$ cat config.mk
export PLATFORM = ihp-sg13g2
export DESIGN_NAME = mux_scan_ctrl
export DESIGN_NICKNAME = d
export VERILOG_FILES = /design/src/rtl/mux_scan_ctrl.sv
export SDC_FILE = /design/constraint.sdc
export NUM_CORES = 1
export LEC_CHECK = 0
export ABC_AREA = 1
export BUFFER_PORTS_ARGS = -buffer_cell sg13g2_buf_1
export CORE_ASPECT_RATIO = 0.6
export CORE_MARGIN = 18
export CORE_UTILIZATION = 35
export CTS_BUF_LIST = sg13g2_buf_16
export DETAILED_ROUTE_END_ITERATION = 10
export GPL_ROUTABILITY_DRIVEN = 0
export GPL_TIMING_DRIVEN = 0
export SKIP_CTS_REPAIR_TIMING = 1
export SLEW_MARGIN = 20
export SYNTH_ARGS = -nofsm -noshare
export SYNTH_HDL_FRONTEND = slang
export SYNTH_SLANG_ARGS = --single-unit
$ cat constraint.sdc
create_clock -name clk -period 3.2 [get_ports clk]
set_input_delay 0.64 -clock clk [delete_from_list [all_inputs] [get_ports clk]]
set_output_delay 0.64 -clock clk [all_outputs]
set_load 0.03 [all_outputs]
$ cat src/rtl/mux_scan_ctrl.sv
`default_nettype none
// ============================================================================
//  Module      : mux_scan_ctrl
//  Description : Channel scan controller for a downstream 4-bit 8:1 mux.
//                Walks the set bits of a latched channel mask. Each channel is
//                held for (dwell+1) cycles, with a sample strobe on its last
//                cycle. Runs a single pass or repeats continuously.
//  Revision    : 1.0 - initial release
// ============================================================================
module mux_scan_ctrl #(
  parameter int DWELL_W = 4
) (
  input  logic               clk,
  input  logic               rst_n,
  input  logic               start,
  input  logic               stop,
  input  logic               mode_cont,
  input  logic [7:0]         ch_mask,
  input  logic [DWELL_W-1:0] dwell,
  output logic               sel0,
  output logic               sel1,
  output logic               sel2,
  output logic               enable,
  output logic               ch_valid,
  output logic               busy,
  output logic               done
);

  typedef enum logic [1:0] {
    S_IDLE = 2'd0,
    S_SCAN = 2'd1,
    S_DONE = 2'd2
  } state_t;

  state_t               state_q, state_d;
  logic [7:0]           mask_q, mask_d;
  logic [DWELL_W-1:0]   dwell_q, dwell_d;
  logic                 mode_q, mode_d;
  logic [DWELL_W-1:0]   cnt_q, cnt_d;
  logic [2:0]           sel_q, sel_d;
  logic                 enable_q, enable_d;
  logic                 ch_valid_q, ch_valid_d;
  logic                 busy_q, busy_d;
  logic                 done_q, done_d;

  logic [7:0]           w_above;
  logic                 w_has_next;
  logic [2:0]           w_next;
  logic [2:0]           w_first;
  logic [DWELL_W-1:0]   w_cnt_inc;

  // Index of the lowest set bit; caller guarantees the mask is non-zero
  // whenever the result is used.
  function automatic logic [2:0] lowest_set(input logic [7:0] m);
    logic [2:0] r;
    r = 3'd0;
    for (int i = 7; i >= 0; i--) begin
      if (m[i]) r = 3'(i);
    end
    return r;
  endfunction

  // Channels strictly above the current one, so skipping unmasked channels
  // costs no extra cycles.
  assign w_above    = mask_q & (8'hFE << sel_q);
  assign w_has_next = |w_above;
  assign w_next     = lowest_set(w_above);
  assign w_first    = lowest_set(mask_q);
  assign w_cnt_inc  = cnt_q + 1'b1;

  // State, latched configuration and registered outputs
  always_ff @(posedge clk or negedge rst_n) begin
    if (!rst_n) begin
      state_q    <= S_IDLE;
      mask_q     <= '0;
      dwell_q    <= '0;
      mode_q     <= 1'b0;
      cnt_q      <= '0;
      sel_q      <= 3'd0;
      enable_q   <= 1'b0;
      ch_valid_q <= 1'b0;
      busy_q     <= 1'b0;
      done_q     <= 1'b0;
    end else begin
      state_q    <= state_d;
      mask_q     <= mask_d;
      dwell_q    <= dwell_d;
      mode_q     <= mode_d;
      cnt_q      <= cnt_d;
      sel_q      <= sel_d;
      enable_q   <= enable_d;
      ch_valid_q <= ch_valid_d;
      busy_q     <= busy_d;
      done_q     <= done_d;
    end
  end

  // Next-state and next-output logic; outputs are computed one edge ahead so
  // that every port comes straight from a flop.
  always_comb begin
    state_d    = state_q;
    mask_d     = mask_q;
    dwell_d    = dwell_q;
    mode_d     = mode_q;
    cnt_d      = cnt_q;
    sel_d      = sel_q;
    enable_d   = enable_q;
    ch_valid_d = 1'b0;
    busy_d     = busy_q;
    done_d     = 1'b0;

    case (state_q)
      S_IDLE: begin
        if (start && !stop && (ch_mask != 8'h00)) begin
          state_d    = S_SCAN;
          mask_d     = ch_mask;
          dwell_d    = dwell;
          mode_d     = mode_cont;
          cnt_d      = '0;
          sel_d      = lowest_set(ch_mask);
          enable_d   = 1'b1;
          busy_d     = 1'b1;
          ch_valid_d = (dwell == '0);
        end
      end

      S_SCAN: begin
        if (stop) begin
          state_d  = S_IDLE;
          cnt_d    = '0;
          sel_d    = 3'd0;
          enable_d = 1'b0;
          busy_d   = 1'b0;
        end else if (cnt_q == dwell_q) begin
          // Last dwell cycle of this channel: move on.
          cnt_d = '0;
          if (w_has_next) begin
            sel_d      = w_next;
            ch_valid_d = (dwell_q == '0);
          end else if (mode_q) begin
            sel_d      = w_first;
            ch_valid_d = (dwell_q == '0);
          end else begin
            // End of a single pass; sel holds the last channel for one cycle.
            state_d  = S_DONE;
            enable_d = 1'b0;
            busy_d   = 1'b0;
            done_d   = 1'b1;
          end
        end else begin
          cnt_d      = w_cnt_inc;
          ch_valid_d = (w_cnt_inc == dwell_q);
        end
      end

      S_DONE: begin
        state_d  = S_IDLE;
        cnt_d    = '0;
        sel_d    = 3'd0;
        enable_d = 1'b0;
        busy_d   = 1'b0;
      end

      default: begin
        state_d  = S_IDLE;
        cnt_d    = '0;
        sel_d    = 3'd0;
        enable_d = 1'b0;
        busy_d   = 1'b0;
      end
    endcase
  end

  assign sel0     = sel_q[0];
  assign sel1     = sel_q[1];
  assign sel2     = sel_q[2];
  assign enable   = enable_q;
  assign ch_valid = ch_valid_q;
  assign busy     = busy_q;
  assign done     = done_q;

endmodule
`default_nettype wire

==> report_table.html, run 1 <==
<table>
<tr><th>Metric</th><th>Value</th></tr>
<tr><th colspan="2">Outcome</th></tr>
<tr><td>Status</td><td>completed</td></tr>
<tr><th colspan="2">Place</th></tr>
<tr><td>Placement Cell Area</td><td>2730 µm²</td></tr>
<tr><td>Dpl cells</td><td>212</td></tr>
<tr><td>Count of buffers inserted at the top-level ports</td><td>23</td></tr>
<tr><td>Final HPWL DP</td><td>3.98 mm</td></tr>
<tr><th colspan="2">Floorplan</th></tr>
<tr><td>Die span in x</td><td>146 µm</td></tr>
<tr><td>Number of I/O pins</td><td>24</td></tr>
<tr><td>Die Height</td><td>102 µm</td></tr>
<tr><td>Row Count</td><td>17</td></tr>
<tr><td>Core Footprint</td><td>7000 µm²</td></tr>
<tr><td>Initial standard-cell utilization of the core</td><td>36.0%</td></tr>
<tr><td>Total number of tap cells</td><td>0</td></tr>
<tr><td>Total die area</td><td>14800 µm²</td></tr>
<tr><th colspan="2">Layout</th></tr>
<tr><td>Area growth from synthesis to layout</td><td>17.0%</td></tr>
<tr><td>Final nets</td><td>236</td></tr>
<tr><td>Final Instance Count excl. Fillers</td><td>217</td></tr>
<tr><td>Antenna diode count</td><td>0</td></tr>
<tr><td>Fraction of layout cells with a size suffix above 1</td><td>7.37%</td></tr>
<tr><td>Final cell area excluding filler cells</td><td>2950 µm²</td></tr>
<tr><td>Most common cell after layout, fill and taps aside</td><td>sg13g2_nand2_1</td></tr>
<tr><td>Leading cell types in the layout, fill and taps excluded</td><td>sg13g2_nand2_1 (34), sg13g2_buf_1 (31), sg13g2_dfrbpq_1 (24)</td></tr>
<tr><th colspan="2">Yosys</th></tr>
<tr><td>Total of flip-flops plus latches after synthesis</td><td>24</td></tr>
<tr><td>Total standard cell area after synthesis</td><td>2520 µm²</td></tr>
<tr><td>Synth Area per Inst</td><td>13.7 µm²</td></tr>
<tr><td>Unique cell type count in the Yosys netlist</td><td>21</td></tr>
<tr><td>Sequential element share of the synthesized area</td><td>46.6%</td></tr>
<tr><td>Gate count after technology mapping</td><td>184</td></tr>
<tr><td>Post-synth net total</td><td>201</td></tr>
<tr><td>Yosys warning total</td><td>1</td></tr>
<tr><th colspan="2">Drt</th></tr>
<tr><td>Number of vias in the routed layout</td><td>1280</td></tr>
<tr><td>Total length of routed wires</td><td>4.81 mm</td></tr>
<tr><td>Routed via count divided by cell count</td><td>5.90</td></tr>
<tr><td>Routed len/inst</td><td>22.2 µm</td></tr>
<tr><td>Count of antenna-violating nets left after detailed routing</td><td>0</td></tr>
<tr><td>1st-iter DRT viols</td><td>66</td></tr>
<tr><td>Drt first pass iters</td><td>4</td></tr>
<tr><td># DRC</td><td>0</td></tr>
<tr><th colspan="2">STA</th></tr>
<tr><td>Number of max-fanout violations in the final report</td><td>0</td></tr>
<tr><td>Remaining max-slew budget at the tightest pin</td><td>85.5%</td></tr>
<tr><td>Worst Tran Pin Value</td><td>0.364 ns</td></tr>
<tr><td>Setup TNS after final layout</td><td>0 ns</td></tr>
<tr><td>Setup repair after global routing missed its margin</td><td>no</td></tr>
<tr><td>Setup Skew</td><td>0.00273 ns</td></tr>
<tr><td>Tmin final</td><td>1.71 ns</td></tr>
<tr><td>Hold violation count in the final report</td><td>0</td></tr>
<tr><td>Number of max-slew violations in the final report</td><td>0</td></tr>
<tr><td>Fmax</td><td>584 MHz</td></tr>
<tr><td>Number of setup violations in the final report</td><td>0</td></tr>
<tr><td>Final worst path period share</td><td>53.5%</td></tr>
<tr><th colspan="2">Setup path</th></tr>
<tr><td>Biggest cell delay along the critical path</td><td>0.18 ns</td></tr>
<tr><td>Cell chain of the critical path</td><td>buf_1 &gt; nor2_1 &gt; nand3_1 &gt; o21ai_1 &gt; nor2_1 &gt; nand2_1 &gt; buf_1 &gt; buf_1 &gt; nand2_1 &gt; o21ai_1</td></tr>
<tr><td>CP max FO</td><td>8</td></tr>
<tr><td>Max stage delay cell, worst path</td><td>sg13g2_buf_1</td></tr>
<tr><td>Crit path buf inv count</td><td>3</td></tr>
<tr><td>Largest delay share family, worst path</td><td>simple AND/OR/NAND/NOR gates</td></tr>
<tr><td>Setup Crit Path Kind</td><td>in2reg</td></tr>
<tr><td>Signal arrival time at the worst endpoint</td><td>1.71 ns</td></tr>
<tr><td>CP dominant cell by count</td><td>sg13g2_buf_1</td></tr>
<tr><td>Crit path launch type</td><td>primary input</td></tr>
<tr><td>CP Capture Type</td><td>flip-flop</td></tr>
<tr><td>Required time at the worst-slack endpoint</td><td>3.20 ns</td></tr>
<tr><th colspan="2">GRT</th></tr>
<tr><td>Via count of the first global-routing pass</td><td>1426</td></tr>
<tr><td>Global-route wire length before repair</td><td>8.24 mm</td></tr>
<tr><td>Antenna violations before repair</td><td>0</td></tr>
<tr><td>Total routing resource utilization after global routing</td><td>4.91%</td></tr>
<tr><td>Largest net degree at the start of global routing</td><td>9</td></tr>
<tr><td>Total gr overflow</td><td>0</td></tr>
<tr><th colspan="2">Clock network</th></tr>
<tr><td>Clock root buffer master</td><td>sg13g2_buf_16</td></tr>
<tr><td>Clk pin slew, worst setup/hold paths</td><td>0.02 ns</td></tr>
<tr><td>Maximum number of buffers from clock root to sink</td><td>2</td></tr>
<tr><td>CTS tree</td><td>done</td></tr>
<tr><td>Number of sinks driven by the clock tree</td><td>24</td></tr>
<tr><td>Cts bufs inserted</td><td>5</td></tr>
<tr><td>Clock latency at the later pin of the worst-skew pair</td><td>0.14 ns</td></tr>
<tr><td>Maximum level of the CTS H-tree</td><td>2</td></tr>
<tr><th colspan="2">Pwr</th></tr>
<tr><td>Maximum vdd ir drop</td><td>0.00406 V</td></tr>
<tr><td>Leak</td><td>0.266 µW</td></tr>
<tr><td>Total power per unit cell area</td><td>443 nW/µm²</td></tr>
<tr><th colspan="2">Min path</th></tr>
<tr><td>Class of the tightest hold or removal check</td><td>reg2reg</td></tr>
<tr><th colspan="2">Flow run</th></tr>
<tr><td>Number of violations of the max-capacitance limit</td><td>0</td></tr>
</table>
cell usage after synthesis:
cell type / n / share of area [%]
sg13g2_a21oi_1: 12 / 4.3
sg13g2_a221oi_1: 2 / 1.2
sg13g2_and2_1: 3 / 1.1
sg13g2_buf_1: 3 / 0.86
sg13g2_dfrbpq_1: 24 / 47
sg13g2_inv_1: 22 / 4.7
sg13g2_inv_2: 4 / 1.2
sg13g2_mux2_1: 1 / 0.72
sg13g2_nand2_1: 34 / 9.8
sg13g2_nand2_2: 3 / 1.3
sg13g2_nand2b_1: 3 / 1.1
sg13g2_nand3_1: 10 / 3.6
sg13g2_nand3b_1: 3 / 1.5
sg13g2_nand4_1: 3 / 1.3
sg13g2_nor2_1: 17 / 4.9
sg13g2_nor2_2: 4 / 1.7
sg13g2_nor2b_1: 2 / 0.72
sg13g2_nor3_1: 6 / 2.2
sg13g2_nor4_1: 3 / 1.3
sg13g2_o21ai_1: 20 / 7.2
sg13g2_xnor2_1: 5 / 2.9
report_power, final:
part / switching (µW) / total [µW] / internal [µW]
clock network: 89.7 / 317 / 227
logic: 229 / 366 / 137
registers: 72.8 / 626 / 553
metal layers:
| metal | wire length (µm) | vias to the layer above | part of all wire (%) | global-route usage, % |
|---|---|---|---|---|
| Metal5 | 0 | - | 0 | 0 |
| Metal4 | 40 | 0 | 0.83 | 0 |
| Metal3 | 2790 | 8 | 58 | 9.75 |
| Metal2 | 1980 | 584 | 41 | 9.84 |
| Metal1 | - | 688 | - | - |
cells by family after synthesis:
kind of cell / count (synthesis) / synth area share, %
and+or+nand+nor: 91 / 30.4
AOI/OAI and AO/OA: 34 / 12.7
muxes: 1 / 0.719
buffers and inverters: 29 / 6.76
DFF: 24 / 46.6
xor gates and xnor gates: 5 / 2.88
final timing paths:
path                            start         to  slack (ns)  cells past startpoint
min reg2reg                  cnt_q[1]   cnt_q[1]        0.31                      2
max reg2reg                state_q[0]   ch_valid        1.83                      7
min in group asynchronous       rst_n   sel_q[2]        0.71                      1
max in group asynchronous       rst_n  mask_q[1]        1.66                      4
max                        ch_mask[6]  mask_q[7]        1.49                     10
min                          cnt_q[1]   cnt_q[1]        0.31                      2
flip-flops by register name, summed over array words and instances, names as in the netlist:
| signal | flops |
|---|---|
| mask_q | 8 |
| cnt_q | 4 |
| dwell_q | 4 |
| sel_q | 3 |
| state_q | 2 |
| ch_valid | 1 |
| done | 1 |
| mode_q | 1 |
final cells by class:
class                      instances  area [µm²]
multi-input combinational        131        1180
buffer                             3        21.8
inverter                          26         149
timing repair buffer              28         203
fill                             438        4050
clock buffer                       5         227
sequential                        24        1180
worst reg2reg max path, stage by stage (launching register included):
cell and delay [ns]:
sg13g2_dfrbpq_1 0.23, sg13g2_inv_1 0.06, sg13g2_nor3_1 0.30, sg13g2_inv_1 0.22, sg13g2_nor3_1 0.14, sg13g2_nand3_1 0.10
sg13g2_a221oi_1 0.10, sg13g2_nand3b_1 0.10
metrics by stage:
| stage | power (µW) | hold WS, ns | util (%) | setup WS, ns |
|---|---|---|---|---|
| after floorplan | 886 | 0.280 | - | 1.68 |
| after global placement | 986 | 0.295 | 38.4 | 1.36 |
| after detailed placement | 990 | 0.300 | 38.9 | 1.36 |
| after CTS | 1310 | 0.306 | 42.2 | 1.50 |
| after global routing | 1390 | 0.316 | 42.2 | 1.30 |
| final | 1310 | 0.305 | 42.2 | 1.49 |
No activity file was read; power rests on OpenSTA's default activity.
==> inputs of run 2 (changes only) <==
==> constraint.sdc (replaced) <==
create_clock -name clk -period 1.4 [get_ports clk]
set_input_delay 0.28 -clock clk [delete_from_list [all_inputs] [get_ports clk]]
set_output_delay 0.28 -clock clk [all_outputs]
set_load 0.03 [all_outputs]
==> run 2 against run 1 <==
Clock skew about the same; flip-flop and latch count unchanged; register-to-register slack worse by 1.7 ns; via count up 0.63%; worst hold slack better by 0.0012 ns; critical path type is now reg2reg; critical endpoint is now sel_q[1]; largest cell class unchanged.
==> report_table.html, run 2 (synthesis results as in run 1) <==
<table>
<tr><th>Metric</th><th>Value</th></tr>
<tr><th colspan="2">Outcome</th></tr>
<tr><td>Status</td><td>completed</td></tr>
<tr><th colspan="2">Floorplan</th></tr>
<tr><td>Core Footprint</td><td>7000 µm² (unchanged)</td></tr>
<tr><td>Initial standard-cell utilization of the core</td><td>36.0% (unchanged)</td></tr>
<tr><td>Die span in x</td><td>146 µm (unchanged)</td></tr>
<tr><td>Die Height</td><td>102 µm (unchanged)</td></tr>
<tr><td>Number of I/O pins</td><td>24 (unchanged)</td></tr>
<tr><td>Row Count</td><td>17 (unchanged)</td></tr>
<tr><td>Total die area</td><td>14800 µm² (unchanged)</td></tr>
<tr><td>Total number of tap cells</td><td>0 (unchanged)</td></tr>
<tr><th colspan="2">Layout</th></tr>
<tr><td>Register name with the most flops</td><td>mask_q</td></tr>
<tr><td>Utilization of the core after routing</td><td>43.0% (+0.80 points)</td></tr>
<tr><td>Area growth from synthesis to layout</td><td>19.3%</td></tr>
<tr><td>Antenna diode count</td><td>0 (unchanged)</td></tr>
<tr><td>Final cell area excluding filler cells</td><td>3010 µm² (+1.9%)</td></tr>
<tr><td>Area taken by multi-input logic gates</td><td>1190 µm² (+1.2%)</td></tr>
<tr><td>Final nets</td><td>241 (+2.1%)</td></tr>
<tr><td>Number of flip-flops under the largest register name</td><td>8 (unchanged)</td></tr>
<tr><td>Largest registers</td><td>mask_q (8), cnt_q (4), dwell_q (4)</td></tr>
<tr><td>Fraction of layout cells with a size suffix above 1</td><td>9.91% (+2.5 points)</td></tr>
<tr><td>Leading cell types in the layout, fill and taps excluded</td><td>sg13g2_nand2_1 (33), sg13g2_buf_1 (33), sg13g2_dfrbpq_1 (24)</td></tr>
<tr><td>Filler Cells Inserted</td><td>439 (+0.23%)</td></tr>
<tr><td>FF+latch area</td><td>1180 µm² (unchanged)</td></tr>
<tr><td>Final Instance Count excl. Fillers</td><td>222 (+2.3%)</td></tr>
<tr><th colspan="2">Setup path</th></tr>
<tr><td>Slack of the worst reg-to-reg path</td><td>0.09 ns (-1.74 ns)</td></tr>
<tr><td>Setup Crit Path Kind</td><td>reg2reg</td></tr>
<tr><td>CP max FO</td><td>4 (-4)</td></tr>
<tr><td>Required time at the worst-slack endpoint</td><td>1.41 ns (-1.79 ns)</td></tr>
<tr><td>CP Capture Type</td><td>flip-flop</td></tr>
<tr><td>Signal arrival time at the worst endpoint</td><td>1.32 ns (-0.39 ns)</td></tr>
<tr><td>FF-to-FF Start</td><td>dwell_q[1]</td></tr>
<tr><td>Depth of the most critical reg-to-reg path</td><td>11 (+4)</td></tr>
<tr><td>Crit path launch type</td><td>flip-flop</td></tr>
<tr><td>Worst flop-to-flop path endpoint</td><td>sel_q[1]</td></tr>
<tr><td>Critical path launch point</td><td>dwell_q[1]</td></tr>
<tr><th colspan="2">GRT</th></tr>
<tr><td>Total gr overflow</td><td>0 (unchanged)</td></tr>
<tr><td>Antenna violations before repair</td><td>0 (unchanged)</td></tr>
<tr><td>Total routing resource utilization after global routing</td><td>4.91% (unchanged)</td></tr>
<tr><td>Via count of the first global-routing pass</td><td>1426 (unchanged)</td></tr>
<tr><td>Largest net degree at the start of global routing</td><td>9 (unchanged)</td></tr>
<tr><td>Global-route wire length before repair</td><td>8.24 mm (unchanged)</td></tr>
<tr><th colspan="2">Clock network</th></tr>
<tr><td>Cts bufs inserted</td><td>5 (unchanged)</td></tr>
<tr><td>Clock latency at the later pin of the worst-skew pair</td><td>0.13 ns (about the same)</td></tr>
<tr><td>Maximum level of the CTS H-tree</td><td>2 (unchanged)</td></tr>
<tr><td>Clk pin slew, worst setup/hold paths</td><td>0.02 ns (about the same)</td></tr>
<tr><td>Number of sinks driven by the clock tree</td><td>24 (unchanged)</td></tr>
<tr><td>Clock root buffer master</td><td>sg13g2_buf_16</td></tr>
<tr><td>Maximum number of buffers from clock root to sink</td><td>2 (unchanged)</td></tr>
<tr><td>CTS tree</td><td>done</td></tr>
<tr><th colspan="2">Flow run</th></tr>
<tr><td>Number of violations of the max-capacitance limit</td><td>0 (unchanged)</td></tr>
<tr><th colspan="2">Drt</th></tr>
<tr><td>Total length of routed wires</td><td>4.92 mm (+2.2%)</td></tr>
<tr><td>Drt first pass iters</td><td>4 (unchanged)</td></tr>
<tr><td>1st-iter DRT viols</td><td>97 (+47%)</td></tr>
<tr><td>Metal2 WL</td><td>2.10 mm (+5.9%)</td></tr>
<tr><td>DR WL Metal4</td><td>51 µm (+28%)</td></tr>
<tr><td>Number of vias in the routed layout</td><td>1288 (+0.63%)</td></tr>
<tr><td># DRC</td><td>0 (unchanged)</td></tr>
<tr><td>Highest metal layer with signal wires</td><td>Metal4</td></tr>
<tr><td>Routed wl Metal3</td><td>2.77 mm (-0.79%)</td></tr>
<tr><td>Routed via count divided by cell count</td><td>5.80 (-1.6%)</td></tr>
<tr><td>Routed len/inst</td><td>22.2 µm (-0.14%)</td></tr>
<tr><td>Count of antenna-violating nets left after detailed routing</td><td>0 (unchanged)</td></tr>
<tr><th colspan="2">STA</th></tr>
<tr><td>Setup Skew</td><td>0.00234 ns (-0.000394 ns)</td></tr>
<tr><td>Setup TNS after final layout</td><td>0 ns (unchanged)</td></tr>
<tr><td>Hold violation count in the final report</td><td>0 (unchanged)</td></tr>
<tr><td>Final worst path period share</td><td>93.3%</td></tr>
<tr><td>Tmin final</td><td>1.31 ns</td></tr>
<tr><td>Remaining max-slew budget at the tightest pin</td><td>88.5% (+3.0 points)</td></tr>
<tr><td>Number of max-fanout violations in the final report</td><td>0 (unchanged)</td></tr>
<tr><td>Number of setup violations in the final report</td><td>0 (unchanged)</td></tr>
<tr><td>Minimum setup slack in the final design</td><td>0.0932 ns (-1.39 ns)</td></tr>
<tr><td>Fmax</td><td>765 MHz</td></tr>
<tr><td>Worst Tran Pin Value</td><td>0.289 ns (-0.0755 ns)</td></tr>
<tr><td>Number of max-slew violations in the final report</td><td>0 (unchanged)</td></tr>
<tr><th colspan="2">Pwr</th></tr>
<tr><td>Total power per unit cell area</td><td>1000 nW/µm² (+130%)</td></tr>
<tr><td>Leak</td><td>0.263 µW (-1.3%)</td></tr>
<tr><td>Maximum vdd ir drop</td><td>0.00990 V (+140%)</td></tr>
<tr><th colspan="2">Place</th></tr>
<tr><td>Count of buffers inserted at the top-level ports</td><td>23 (unchanged)</td></tr>
<tr><td>Dpl cells</td><td>212 (unchanged)</td></tr>
<tr><td>Placement Cell Area</td><td>2730 µm² (unchanged)</td></tr>
<tr><td>Setup WS pre-CTS</td><td>-0.0845 ns (-1.44 ns)</td></tr>
<tr><td>Final HPWL DP</td><td>3.98 mm (unchanged)</td></tr>
<tr><th colspan="2">Min path</th></tr>
<tr><td>Endpoint, Worst Hold</td><td>cnt_q[1]</td></tr>
<tr><td>Class of the tightest hold or removal check</td><td>reg2reg</td></tr>
<tr><td>Count of cells along the worst hold path</td><td>2 (unchanged)</td></tr>
<tr><td>Hold Path Origin</td><td>cnt_q[1]</td></tr>
</table>
==> run 2: cell types whose count changed in the layout (fill, tap and decap cells not counted) <==
cell | before | now
sg13g2_buf_1 | 31 | 33
sg13g2_nor2b_1 | 2 | 1
sg13g2_nand2_1 | 34 | 33
sg13g2_nand2_2 | 3 | 4
sg13g2_buf_2 | 0 | 3
sg13g2_nor2b_2 | 0 | 1
sg13g2_nor3_2 | 0 | 1
sg13g2_nor3_1 | 6 | 5
==> run 2: worst max path at each step <==
| stage | cells after the start | endpoint | slack (ns) |
|---|---|---|---|
| 6_report | 11 | sel_q[1] | 0.09 |
| 4_1_cts | 7 | ch_valid | 0.02 |
| 3_5_place_dp | 10 | mask_q[7] | -0.08 |
| 3_3_place_gp | 12 | sel_q[1] | -0.08 |
| 5_1_grt | 11 | sel_q[1] | -0.02 |
| 2_1_floorplan | 11 | sel_q[1] | 0.16 |
==> run 2: worst max-delay path, cell delays in order, from the launching register on <==
cell	delay, ns
sg13g2_dfrbpq_1	0.21
sg13g2_xnor2_1	0.15
sg13g2_nand4_1	0.15
sg13g2_buf_2	0.12
sg13g2_nand2_2	0.04
sg13g2_inv_2	0.04
sg13g2_nor2_2	0.10
sg13g2_inv_2	0.05
sg13g2_nor2_2	0.10
sg13g2_inv_2	0.06
sg13g2_a221oi_1	0.10
sg13g2_a21oi_1	0.06
==> run 2: area by class of cell <==
cell class / instances / share of cell area, %
Multi-Input combinational cell: 131 / 39.6
Sequential cell: 24 / 39.1
Timing Repair Buffer: 33 / 8.14
Clock buffer: 5 / 7.53
Inverter: 26 / 4.94
Buffer: 3 / 0.723
==> run 2: power breakdown <==
| part | internal (µW) | switching, µW |
|---|---|---|
| sequential | 1260 | 167 |
| combinational | 331 | 537 |
| clock | 520 | 202 |
| total | 2110 | 907 |
==> run 2: through the flow <==
step	hold slack, ns	power [µW]
2_1_floorplan	0.280	2030
3_3_place_gp	0.295	2250
6_report	0.306	3020
3_5_place_dp	0.300	2260
5_1_grt	0.316	3200
4_1_cts	0.306	2990
==> run 2: layer usage <==
metal	vias up	global-route usage (%)
Metal1	698	-
Metal2	580	9.84
Metal3	10	9.75
Metal4	0	0
Metal5	-	0
